===== config.mk =====
export PLATFORM = ihp-sg13g2
export DESIGN_NAME = vault_alarm_ctrl
export DESIGN_NICKNAME = d
export VERILOG_FILES = /design/src/rtl/vault_pkg.sv /design/src/rtl/vault_timer.sv /design/src/rtl/vault_alarm_ctrl.sv
export SDC_FILE = /design/constraint.sdc
export NUM_CORES = 1
export LEC_CHECK = 0
export CORE_AREA = 25 25 88 91
export DETAILED_ROUTE_END_ITERATION = 16
export DIE_AREA = 0 0 113 116
export DONT_BUFFER_PORTS = 1
export PLACE_DENSITY_LB_ADDON = 0.2
export SLEW_MARGIN = 20
export SYNTH_ARGS = -nofsm -noshare
export SYNTH_HDL_FRONTEND = slang
export SYNTH_SLANG_ARGS = --single-unit

===== constraint.sdc =====
create_clock -name clk -period 1.26 [get_ports clk]
set_input_delay 0.252 -clock clk [delete_from_list [all_inputs] [get_ports clk]]
set_output_delay 0.252 -clock clk [all_outputs]
set_load 0.005 [all_outputs]

===== src/rtl/vault_pkg.sv =====
`default_nettype none
// ============================================================================
//  Module      : vault_pkg
//  Description : Shared definitions for the vault alarm controller: state
//                encodings, parameter defaults and a small sizing helper.
//  Revision    : 1.0 - initial release
// ============================================================================
package vault_pkg;

    // Parameter defaults
    localparam int DEF_MAX_TRIES      = 3;
    localparam int DEF_ALARM_CYCLES   = 16;
    localparam int DEF_LOCKOUT_CYCLES = 64;
    localparam int DEF_UNLOCK_CYCLES  = 8;

    // Controller state encodings; 5..7 are unreachable and recover to IDLE
    localparam int         c_STATE_W    = 3;
    localparam logic [2:0] c_ST_IDLE    = 3'd0;
    localparam logic [2:0] c_ST_RETRY   = 3'd1;
    localparam logic [2:0] c_ST_ALARM   = 3'd2;
    localparam logic [2:0] c_ST_LOCKOUT = 3'd3;
    localparam logic [2:0] c_ST_OPEN    = 3'd4;

    // Largest of three durations, used to size the shared timer
    function automatic int max3(input int a, input int b, input int c);
        int m;
        m = a;
        if (b > m) m = b;
        if (c > m) m = c;
        return m;
    endfunction

endpackage
`default_nettype wire


===== src/rtl/vault_timer.sv =====
`default_nettype none
// ============================================================================
//  Module      : vault_timer
//  Description : Loadable down-counter shared by the timed controller states.
//                'expired' is high during the last cycle of a loaded interval,
//                so a load value of N yields exactly N cycles in a state.
//  Ports       : clk, reset_n      - clock, async active-low reset
//                load, load_value  - reload strobe and value
//                expired           - final cycle of the interval
//  Revision    : 1.0 - initial release
// ============================================================================
module vault_timer #(
    parameter int WIDTH = 8
) (
    input  logic             clk,
    input  logic             reset_n,
    input  logic             load,
    input  logic [WIDTH-1:0] load_value,
    output logic             expired
);

    logic [WIDTH-1:0] r_count;

    // Stops at zero so untimed states simply hold 0
    always_ff @(posedge clk or negedge reset_n) begin
        if (!reset_n) begin
            r_count <= '0;
        end else if (load) begin
            r_count <= load_value;
        end else if (r_count != '0) begin
            r_count <= r_count - WIDTH'(1);
        end
    end

    assign expired = (r_count == WIDTH'(1));

endmodule
`default_nettype wire


===== src/rtl/vault_alarm_ctrl.sv =====
`default_nettype none
// ============================================================================
//  Module      : vault_alarm_ctrl
//  Description : Moore supervisor around a phase FSM. Counts phase failures,
//                raises an alarm and lockout after MAX_TRIES failures, and
//                releases the vault door after a successful phase.
//  Ports       : clk, reset_n             - clock, async active-low reset
//                phase_done, phase_fail   - status levels from the phase FSM
//                clear_alarm              - operator acknowledge
//                phase_rst                - reset to the phase FSM
//                unlock, alarm, locked_out- registered state outputs
//                fail_count               - failures since success/lockout
//  Revision    : 1.0 - initial release
// ============================================================================
module vault_alarm_ctrl
    import vault_pkg::*;
#(
    parameter int MAX_TRIES      = DEF_MAX_TRIES,
    parameter int ALARM_CYCLES   = DEF_ALARM_CYCLES,
    parameter int LOCKOUT_CYCLES = DEF_LOCKOUT_CYCLES,
    parameter int UNLOCK_CYCLES  = DEF_UNLOCK_CYCLES
) (
    input  logic       clk,
    input  logic       reset_n,
    input  logic       phase_done,
    input  logic       phase_fail,
    input  logic       clear_alarm,
    output logic       phase_rst,
    output logic       unlock,
    output logic       alarm,
    output logic       locked_out,
    output logic [3:0] fail_count
);

    localparam int c_CNT_W =
        $clog2(max3(ALARM_CYCLES, LOCKOUT_CYCLES, UNLOCK_CYCLES) + 1);

    localparam logic [c_CNT_W-1:0] c_ALARM_LD   = c_CNT_W'(ALARM_CYCLES);
    localparam logic [c_CNT_W-1:0] c_LOCKOUT_LD = c_CNT_W'(LOCKOUT_CYCLES);
    localparam logic [c_CNT_W-1:0] c_UNLOCK_LD  = c_CNT_W'(UNLOCK_CYCLES);
    localparam logic [3:0]         c_MAX_TRIES  = 4'(MAX_TRIES);

    logic [c_STATE_W-1:0] r_state;
    logic [3:0]           r_fail_count;
    logic                 r_phase_rst;
    logic                 r_unlock;
    logic                 r_alarm;
    logic                 r_locked_out;

    logic [c_STATE_W-1:0] w_next_state;
    logic [3:0]           w_next_fail;
    logic                 w_load;
    logic [c_CNT_W-1:0]   w_load_value;
    logic                 w_expired;

    vault_timer #(
        .WIDTH (c_CNT_W)
    ) u_timer (
        .clk        (clk),
        .reset_n    (reset_n),
        .load       (w_load),
        .load_value (w_load_value),
        .expired    (w_expired)
    );

    // Next-state and next-count decode
    always_comb begin
        w_next_state = c_ST_IDLE;
        w_next_fail  = r_fail_count;
        case (r_state)
            c_ST_IDLE: begin
                // A success wins over a simultaneous failure
                if (phase_done) begin
                    w_next_state = c_ST_OPEN;
                    w_next_fail  = 4'd0;
                end else if (phase_fail) begin
                    if (r_fail_count >= c_MAX_TRIES) begin
                        // Saturate rather than wrap on a corrupted count
                        w_next_state = c_ST_ALARM;
                    end else begin
                        w_next_fail  = r_fail_count + 4'd1;
                        w_next_state = (w_next_fail == c_MAX_TRIES) ? c_ST_ALARM
                                                                    : c_ST_RETRY;
                    end
                end else begin
                    w_next_state = c_ST_IDLE;
                end
            end
            c_ST_RETRY: begin
                w_next_state = c_ST_IDLE;
            end
            c_ST_ALARM: begin
                w_next_state = (clear_alarm || w_expired) ? c_ST_LOCKOUT : c_ST_ALARM;
            end
            c_ST_LOCKOUT: begin
                if (w_expired) begin
                    w_next_state = c_ST_IDLE;
                    w_next_fail  = 4'd0;
                end else begin
                    w_next_state = c_ST_LOCKOUT;
                end
            end
            c_ST_OPEN: begin
                w_next_state = w_expired ? c_ST_RETRY : c_ST_OPEN;
            end
            default: begin
                w_next_state = c_ST_IDLE;
                w_next_fail  = 4'd0;
            end
        endcase
    end

    // Timer reloads on every state change; untimed states load 0
    always_comb begin
        w_load       = (w_next_state != r_state);
        w_load_value = '0;
        case (w_next_state)
            c_ST_ALARM:   w_load_value = c_ALARM_LD;
            c_ST_LOCKOUT: w_load_value = c_LOCKOUT_LD;
            c_ST_OPEN:    w_load_value = c_UNLOCK_LD;
            default:      w_load_value = '0;
        endcase
    end

    // State plus registered Moore outputs decoded from the state being entered
    always_ff @(posedge clk or negedge reset_n) begin
        if (!reset_n) begin
            r_state      <= c_ST_IDLE;
            r_fail_count <= 4'd0;
            r_phase_rst  <= 1'b0;
            r_unlock     <= 1'b0;
            r_alarm      <= 1'b0;
            r_locked_out <= 1'b0;
        end else begin
            r_state      <= w_next_state;
            r_fail_count <= w_next_fail;
            r_phase_rst  <= (w_next_state == c_ST_RETRY) ||
                            (w_next_state == c_ST_ALARM) ||
                            (w_next_state == c_ST_LOCKOUT);
            r_unlock     <= (w_next_state == c_ST_OPEN);
            r_alarm      <= (w_next_state == c_ST_ALARM);
            r_locked_out <= (w_next_state == c_ST_LOCKOUT);
        end
    end

    assign phase_rst  = r_phase_rst;
    assign unlock     = r_unlock;
    assign alarm      = r_alarm;
    assign locked_out = r_locked_out;
    assign fail_count = r_fail_count;

endmodule
`default_nettype wire


======== After elaboration in Yosys (flattened, before gate mapping) ========
Cells that the tools add are included.
storage, ports and cells
  word-level logic and storage cells ...... 49
  output and inout bits ................... 8
  register bits after elaboration ......... 18
operators by class
  mux-type cells .......................... 16
  add/subtract/negate cells ............... 2
  $lt $le $gt $ge ......................... 1
  eq/ne operators ......................... 14
  bitwise operators ....................... 1
  reduce and logical (&&, ||, !) cells .... 8
operator list
  operator               number
  $pmux W7 S3            1
  $mux W4                4
  $mux W7                2
  $eq A3 B2 Y1 const B   4
  $pmux W3 S4            1
  $pmux W4 S3            1
  $mux W3                3
  $eq A7 B1 Y1 const B   1
  $reduce_bool A7 Y1     1
  $sub A7 B1 Y7 const B  1
  $eq A3 B1 Y1 const B   2
  $eq A3 B3 Y1 const B   2
  $mux W2                3
  $ne A3 B3 Y1 const B   2
  $add A4 B1 Y4 const B  1
  $eq A4 B2 Y1 const B   1
  $ge A4 B2 Y1 const B   1
  $reduce_and A4 Y1      1
  $logic_not A3 Y1       1
  $logic_or A1 B1 Y1     3
  $ne A3 B3 Y1           1
  $reduce_or A3 Y1       1
  $ne A2 B2 Y1 const B   1
  $reduce_bool A2 Y1     1
  2 further kinds        2

======== Depth between registers and ports, before layout ========
Gate-level depths: netlist of run 1.
  depth after elaboration ................. 10
  mapped depth ............................ 7
  mapped depth without buffers ............ 5

======== Modules after synthesis ========
Synthesis of run 1 repeated with hierarchy kept, for this count alone.
second synthesis, totals
  cells, all modules ...................... 98
  area, all modules ....................... 1,645.5 µm²
by module, submodules not included
  module            cells each  area an instance (µm²)  times used  sequential area each (µm²)
  vault_alarm_ctrl  55          919.8                   1           489.9
  vault_timer       43          725.7                   1           342.9

======== Least setup slack after synthesis of run 1 ========
No wires, ideal clock.
  path kind ............................... register -> register
  start ................................... register u_timer.r_count[2]
  end ..................................... register u_timer.r_count[4]
  stages on the path, launching flop included .. 7
  arrival time ............................ 982 ps
  library setup time ...................... 116 ps
  slack ................................... 162 ps
  clock period less this slack ............ 1,098 ps
  path through ............................ dfrbpq_1 > nor4_2 > nand3_1 > o21ai_1 > buf_2 > nand2b_1 > and2_1
on the way
  longest elaborated chain between the ends .. 7
  elaborated cells between the ends (all ways) .. 16
  those cells by class .................... add/sub: 1; eq/ne: 5; mux: 7; reduce/logical: 3
RTL lines
  element                                       RTL line                 text
  start: declaration                            vault_timer.sv:22        logic [WIDTH-1:0] r_count;
  start signal: assignment                      vault_timer.sv:29        r_count <= load_value;
  start signal: assignment                      vault_timer.sv:31        r_count <= r_count - WIDTH'(1);
  $eq A7 B1 Y1                                  vault_timer.sv:35        assign expired = (r_count == WIDTH'(1));
  $logic_or A1 B1 Y1                            vault_alarm_ctrl.sv:93   w_next_state = (clear_alarm || w_expired) ? c_ST_LOCKOUT : c_ST_ALARM;
  $mux W1                                       vault_alarm_ctrl.sv:93
  $pmux W3 S4                                   vault_alarm_ctrl.sv:70   case (r_state)
  $eq A3 B3 Y1 or $eq A3 B2 Y1 (tied branches)  vault_alarm_ctrl.sv:117  case (w_next_state)
  $pmux W7 S3                                   vault_alarm_ctrl.sv:117
  $mux W7                                       vault_timer.sv:28        end else if (load) begin
Several ways; a longest one is shown, not always the timed one. The select of a mux whose other input is x is not followed.
A chain may end at the register's enable or synchronous reset.

======== Worst setup path in the final report of run 1 ========
  start ................................... register u_timer.r_count[2]
  end ..................................... register r_fail_count[0], in the netlist fail_count[0]
on the way
  longest elaborated chain between the ends .. 3
RTL lines
  element                      RTL line                 text
  $eq A7 B1 Y1                 vault_timer.sv:35
  $ne A2 B2 Y1 (no line)       -
  $reduce_and A4 Y1 (no line)  -
  end signal: assignment       vault_alarm_ctrl.sv:136  r_fail_count <= w_next_fail;
  end: declaration             vault_alarm_ctrl.sv:44   logic [3:0] r_fail_count;
No other way between the ends.

==> results.py, run 1 <==
metrics = {
    "run_status": {
        "outcome": "complete, no violations",
    },
    "clock_tree": {
        "insertion_delay_ns": 0.18,
        "cts_buffer_depth": 2,
        "root_buffer": "buf_2",
        "path_clk_slew_ns": 0.06,
        "cts_resized": 0,
        "clock_sinks": 17,
        "cts_hold_buf": 0,
        "numCtsBuffers": 5,
        "cts_tree": "done",
        "h-tree-depth": 2,
        "post-cts-setup-buffers": 0,
    },
    "global_route": {
        "first_global_vias": 701,
        "grt_max_degree": 18,
        "grt_pass1_wl_mm": 4.27,
        "grt_usage_pct": 3.11,
        "antenna_found_initial": 0,
        "grt-ovfl-total": 0,
    },
    "worst_setup_path": {
        "start_kind": "register",
        "end_kind": "register",
        "crit_type": "reg -> reg",
        "crit_buf_inv": 1,
        "cpPeakStageDelay_ns": 0.21,
        "r2r_cells": 6,
        "path_cells": "nor4_2 > nand3_1 > buf_1 > o21ai_1 > a21oi_1 > a21oi_1",
        "critical-path-top-delay-family": "simple AND/OR/NAND/NOR gates",
        "arrival_ns": 1.21,
        "slowest_stage": "dfrbpq_1",
        "path_max_fanout": 5,
        "cp_num_cells": 6,
        "cp_common_cell": "a21oi_1",
        "cp_data_required_time_ns": 1.32,
    },
    "floorplan": {
        "die_w_um": 113,
        "core_area_mm2": 0.00401,
        "io_pins": 13,
        "initial_core_util_pct": 40.5,
        "num_rows": 17,
        "dieArea_mm2": 0.0131,
        "chipHeight_um": 116,
        "nWellTaps": 0,
    },
    "route": {
        "drtPass1Iterations": 4,
        "vias": 713,
        "viasPerCell": 6.31,
        "metal4_length_um": 66,
        "dr_wl_metal3_mm": 1.17,
        "drt_drc_violations_left": 0,
        "drtIter0Drc": 63,
        "ant_nets": 0,
        "wl_per_cell_um": 23.1,
        "wl_mm": 2.62,
        "wl_metal2_mm": 1.38,
    },
    "synthesis": {
        "yosys-top-cells-count": "dfrbpq_1, nor2_1, o21ai_1",
        "syn_inst": 103,
        "syn_area_mm2": 0.00162,
        "yosys_warnings": 1,
        "synth_ff_type": "dfrbpq_1",
        "synth_area_per_cell_um2": 15.7,
        "yosys.area.top_type": "dfrbpq_1",
        "ys_ff_latch": 17,
        "yosys.area.top_type_share_pct": 51.3,
        "synth_area_leaders": "dfrbpq_1, o21ai_1, nor2_1",
        "synthMostInstantiatedCell": "dfrbpq_1",
        "ys_types": 22,
        "seq_area_frac_synth_pct": 51.3,
        "synth_fp_nets": 108,
    },
    "flow_run": {
        "max_cap_violations": 0,
    },
    "place": {
        "numPortBuffers": 0,
        "dp_hpwl_mm": 2.04,
        "place_congestion": 0.487,
    },
    "sta": {
        "finalHoldViolCount": 0,
        "rsz0062_at_grt": "no",
        "fin_crit_sh_pct": 91.1,
        "setup_viol": 0,
        "slew_headroom_pct": 89.9,
        "drv_fanout": 0,
        "worstMarginPinSlew_ns": 0.253,
        "layout_min_cycle_time_ns": 1.15,
        "clock_skew_ns": 0.00804,
        "report.final.slew_viol_count": 0,
        "fmax_ghz": 0.871,
        "timing.setup.tns_ns": 0,
    },
    "min_path": {
        "holdCritPathClass": "in -> async",
    },
    "layout": {
        "multi_input_area_um2": 742,
        "final_nets": 117,
        "antenna_cells": 0,
        "drive_gt1_share_pct": 6.19,
        "n_fill_cell": 261,
        "regArea_um2": 833,
        "area_growth_syn_to_layout_pct": 4.70,
    },
    "power_and_ir_drop": {
        "total_power_w": 0.00203,
        "worst_ir_drop_vdd_mv": 8.54,
        "p_leak_nw": 149,
        "p_per_area_mw_per_mm2": 1190,
    },
}
## cells in the final DEF, fill, tap and decap left out
cell,instances
and2_1,9
buf_2,6
nor2b_1,2
nand3_1,2
buf_1,5
nand2_1,9
nor4_1,2
a21oi_1,6
nand2b_1,5
xnor2_1,2
a22oi_1,1
nor4_2,1
inv_1,6
and3_1,1
a221oi_1,3
nor2_1,13
o21ai_1,12
nand3b_1,2
dfrbpq_1,17
or2_1,1
mux2_1,1
nor3_1,7
## layout make-up
type | instances | share of cell area, %
Clock buffer | 5 | 2.67
Clock inverter | 3 | 0.962
Inverter | 3 | 0.962
Multi-Input combinational cell | 79 | 43.7
Sequential cell | 17 | 49.0
Timing Repair Buffer | 6 | 2.67
## logic make-up (layout without fill, tap and decap cells)
group	count (synthesis)	count (layout)	share of synthesized area, %
AOI/OAI and AO/OA	22	22	13.4
DFF	17	17	51.3
xor gates and xnor gates	2	2	1.79
buffers and inverters	7	17	2.91
and+or+nand+nor	54	54	29.4
muxes	1	1	1.12
## worst paths after layout
path / from / end / slack (ns)
setup / recovery: u_timer.r_count[2] / fail_count[0] / 0.11
hold / removal: reset_n / u_timer.r_count[1] / 0.16
setup reg to reg: u_timer.r_count[2] / fail_count[0] / 0.11
max in group asynchronous: reset_n / phase_rst / 1.07
hold reg to reg: r_state[2] / r_state[1] / 0.31
min in group clk: phase_done / r_state[2] / 0.19
## routing by layer
metal   part of all wire, %  track usage, %
Metal5                    0               0
Metal4                  2.5               0
Metal3                   45            5.18
Metal2                   53            7.45
## stage by stage
step	hold slack, ns	instances	worst slack, ns	area, um^2	utilization, %
after CTS	0.161	113	0.105	1700	42.4
after floorplan	0.279	103	0.162	1620	-
after detailed placement	0.292	105	0.123	1640	40.8
after global placement	0.285	105	0.135	1640	40.8
after global routing	0.138	113	0.00865	1700	42.4
final	0.160	113	0.113	1700	42.4
## power breakdown
group / switching [W] / internal, W
clock: 0.000115 / 0.0000857
combinational: 0.000374 / 0.000313
sequential: 0.000122 / 0.00102
total: 0.000611 / 0.00142
## flip-flops by register name, summed over array words and instances, names as in the netlist
name	flops
alarm	1
locked_out	1
r_state	3
phase_rst	1
fail_count	4
u_timer.r_count	7
Note: power is estimated with default switching activity, not from simulation.
==> run 2, diff against run 1 <==
==> constraint.sdc (replaced) <==
create_clock -name clk -period 1.26 [get_ports clk]
set_input_delay 0.315 -clock clk [delete_from_list [all_inputs] [get_ports clk]]
set_output_delay 0.315 -clock clk [all_outputs]
set_load 0.005 [all_outputs]
==> run 2 against run 1 <==
Compared with the run above:
- combinational power rose by 4.2%
- critical endpoint unchanged
- sequential share of layout area is 0.62 points lower
- critical path type unchanged
- final area up 1.5%
- flip-flop and latch count is the same
- global-route usage is 0.13 points higher
==> results.py, run 2 (same netlist as run 1, synthesis figures left out) <==
metrics = {
    "clock_tree": {
        "path_clk_slew_ns": 0.06,
        "root_buffer": "buf_2",
        "numCtsBuffers": 5,
        "insertion_delay_ns": 0.19,
        "clock_sinks": 17,
        "cts_buffer_depth": 2,
        "h-tree-depth": 2,
        "cts_tree": "done",
    },
    "layout": {
        "drive_gt1_share_pct": 7.76,
        "multi_input_area_um2": 742,
        "antenna_cells": 0,
        "final_cell_mix": "dfrbpq_1, nor2_1, o21ai_1",
        "regMostFlops": "u_timer.r_count",
        "n_fill_cell": 257,
        "largest_register_ffs": 7,
        "final_common_cell": "dfrbpq_1",
        "fin_cells": 116,
        "area_growth_syn_to_layout_pct": 6.26,
        "final_nets": 120,
        "regArea_um2": 835,
    },
    "worst_setup_path": {
        "r2r_cells": 6,
        "cp_data_required_time_ns": 1.32,
        "r2r-end": "fail_count[0]",
        "rrSetupSlack_ns": 0.11,
        "arrival_ns": 1.21,
        "crit_type": "reg -> reg",
        "rr_startpoint": "u_timer.r_count[5]",
        "path_max_fanout": 5,
        "start_kind": "register",
        "end_kind": "register",
    },
    "global_route": {
        "grt-ovfl-total": 0,
        "grt_pass1_wl_mm": 4.52,
        "grt_usage_pct": 3.24,
        "antenna_found_initial": 0,
        "metal3_usage_pct": 5.26,
        "use_metal2_pct": 7.95,
        "grt_max_degree": 18,
        "top_usage_layer": "Metal2",
        "grtUsagemetal4_pct": 0,
        "first_global_vias": 766,
    },
    "power_and_ir_drop": {
        "worst_ir_drop_vdd_mv": 8.14,
        "p_leak_nw": 148,
        "total_power_w": 0.00207,
        "p_per_area_mw_per_mm2": 1200,
    },
    "route": {
        "metal4_length_um": 44,
        "wl_mm": 2.73,
        "wl_metal2_mm": 1.45,
        "drt_drc_violations_left": 0,
        "wl_per_cell_um": 23.6,
        "drtPass1Iterations": 4,
        "vias": 732,
        "viasPerCell": 6.31,
        "ant_nets": 0,
        "drtIter0Drc": 15,
        "dr_wl_metal3_mm": 1.24,
    },
    "sta": {
        "hold_ws_ns": 0.217,
        "worstMarginPinSlew_ns": 0.264,
        "report.final.slew_viol_count": 0,
        "setup_viol": 0,
        "finalHoldViolCount": 0,
        "drv_fanout": 0,
        "slew_headroom_pct": 89.5,
        "layout_min_cycle_time_ns": 1.15,
        "fin_ws_ns": 0.115,
        "rsz0062_at_grt": "no",
        "fmax_ghz": 0.873,
        "timing.setup.tns_ns": 0,
        "fin_crit_sh_pct": 90.9,
        "clock_skew_ns": 0.00937,
    },
    "place": {
        "place_congestion": 0.487,
        "numPortBuffers": 0,
        "place_ws_ns": 0.0868,
        "dp.cells": 106,
        "dp_hpwl_mm": 2.12,
    },
    "floorplan": {
        "nWellTaps": 0,
        "dieArea_mm2": 0.0131,
        "die_w_um": 113,
        "num_rows": 17,
        "chipHeight_um": 116,
        "initial_core_util_pct": 40.5,
        "io_pins": 13,
        "core_area_mm2": 0.00401,
    },
    "run_status": {
        "outcome": "complete, no violations",
    },
    "min_path": {
        "holdCritPathClass": "in -> async",
    },
    "flow_run": {
        "max_cap_violations": 0,
    },
}
## run 2: metrics by stage
step           util [%]  instance area, um^2
6_report           43.0                 1720
5_1_grt            43.0                 1720
4_1_cts            42.5                 1710
3_5_place_dp       41.0                 1640
3_3_place_gp       41.0                 1640
2_1_floorplan         -                 1620
## run 2: critical path, stage by stage (launching register included)
cell	delay (ns)
dfrbpq_2	0.21
nor4_2	0.20
nand3_1	0.15
buf_2	0.13
o21ai_1	0.16
a21oi_1	0.11
a21oi_1	0.06
## run 2: worst max path at each step
| stage | start | endpoint | slack (ns) | depth (start not counted) |
|---|---|---|---|---|
| finish | u_timer.r_count[5] | fail_count[0] | 0.11 | 6 |
| global route | u_timer.r_count[5] | fail_count[0] | 0.008 | 6 |
| CTS | u_timer.r_count[2] | fail_count[0] | 0.07 | 6 |
| detailed placement | u_timer.r_count[2] | fail_count[0] | 0.09 | 6 |
| global placement | u_timer.r_count[2] | fail_count[3] | 0.1 | 6 |
| floorplan | u_timer.r_count[2] | u_timer.r_count[4] | 0.16 | 6 |
## run 2: layer usage
layer   vias up  share of wire, %
Metal2      333                53
Metal4        0               1.6
Metal5        -                 0
Metal3        6                45
Metal1      393                 -
## run 2: final cells by class
type | count | area share (%)
sequential | 17 | 48.4
multi-input combinational | 79 | 43.1
timing repair buffer | 9 | 4.00
clock buffer | 5 | 2.63
clock inverter | 3 | 0.947
inverter | 3 | 0.947
## run 2: report_power, final
part           total, W  internal (W)  switching [W]
sequential      0.00114       0.00102       0.000125
clock          0.000207     0.0000859       0.000121
combinational  0.000716      0.000334       0.000382
## run 2: repair_timing
action,CTS,global route
endpoints found under the setup margin,0,6
setup buffers,0,2
gates resized for setup,0,2
hold buffers,0,0
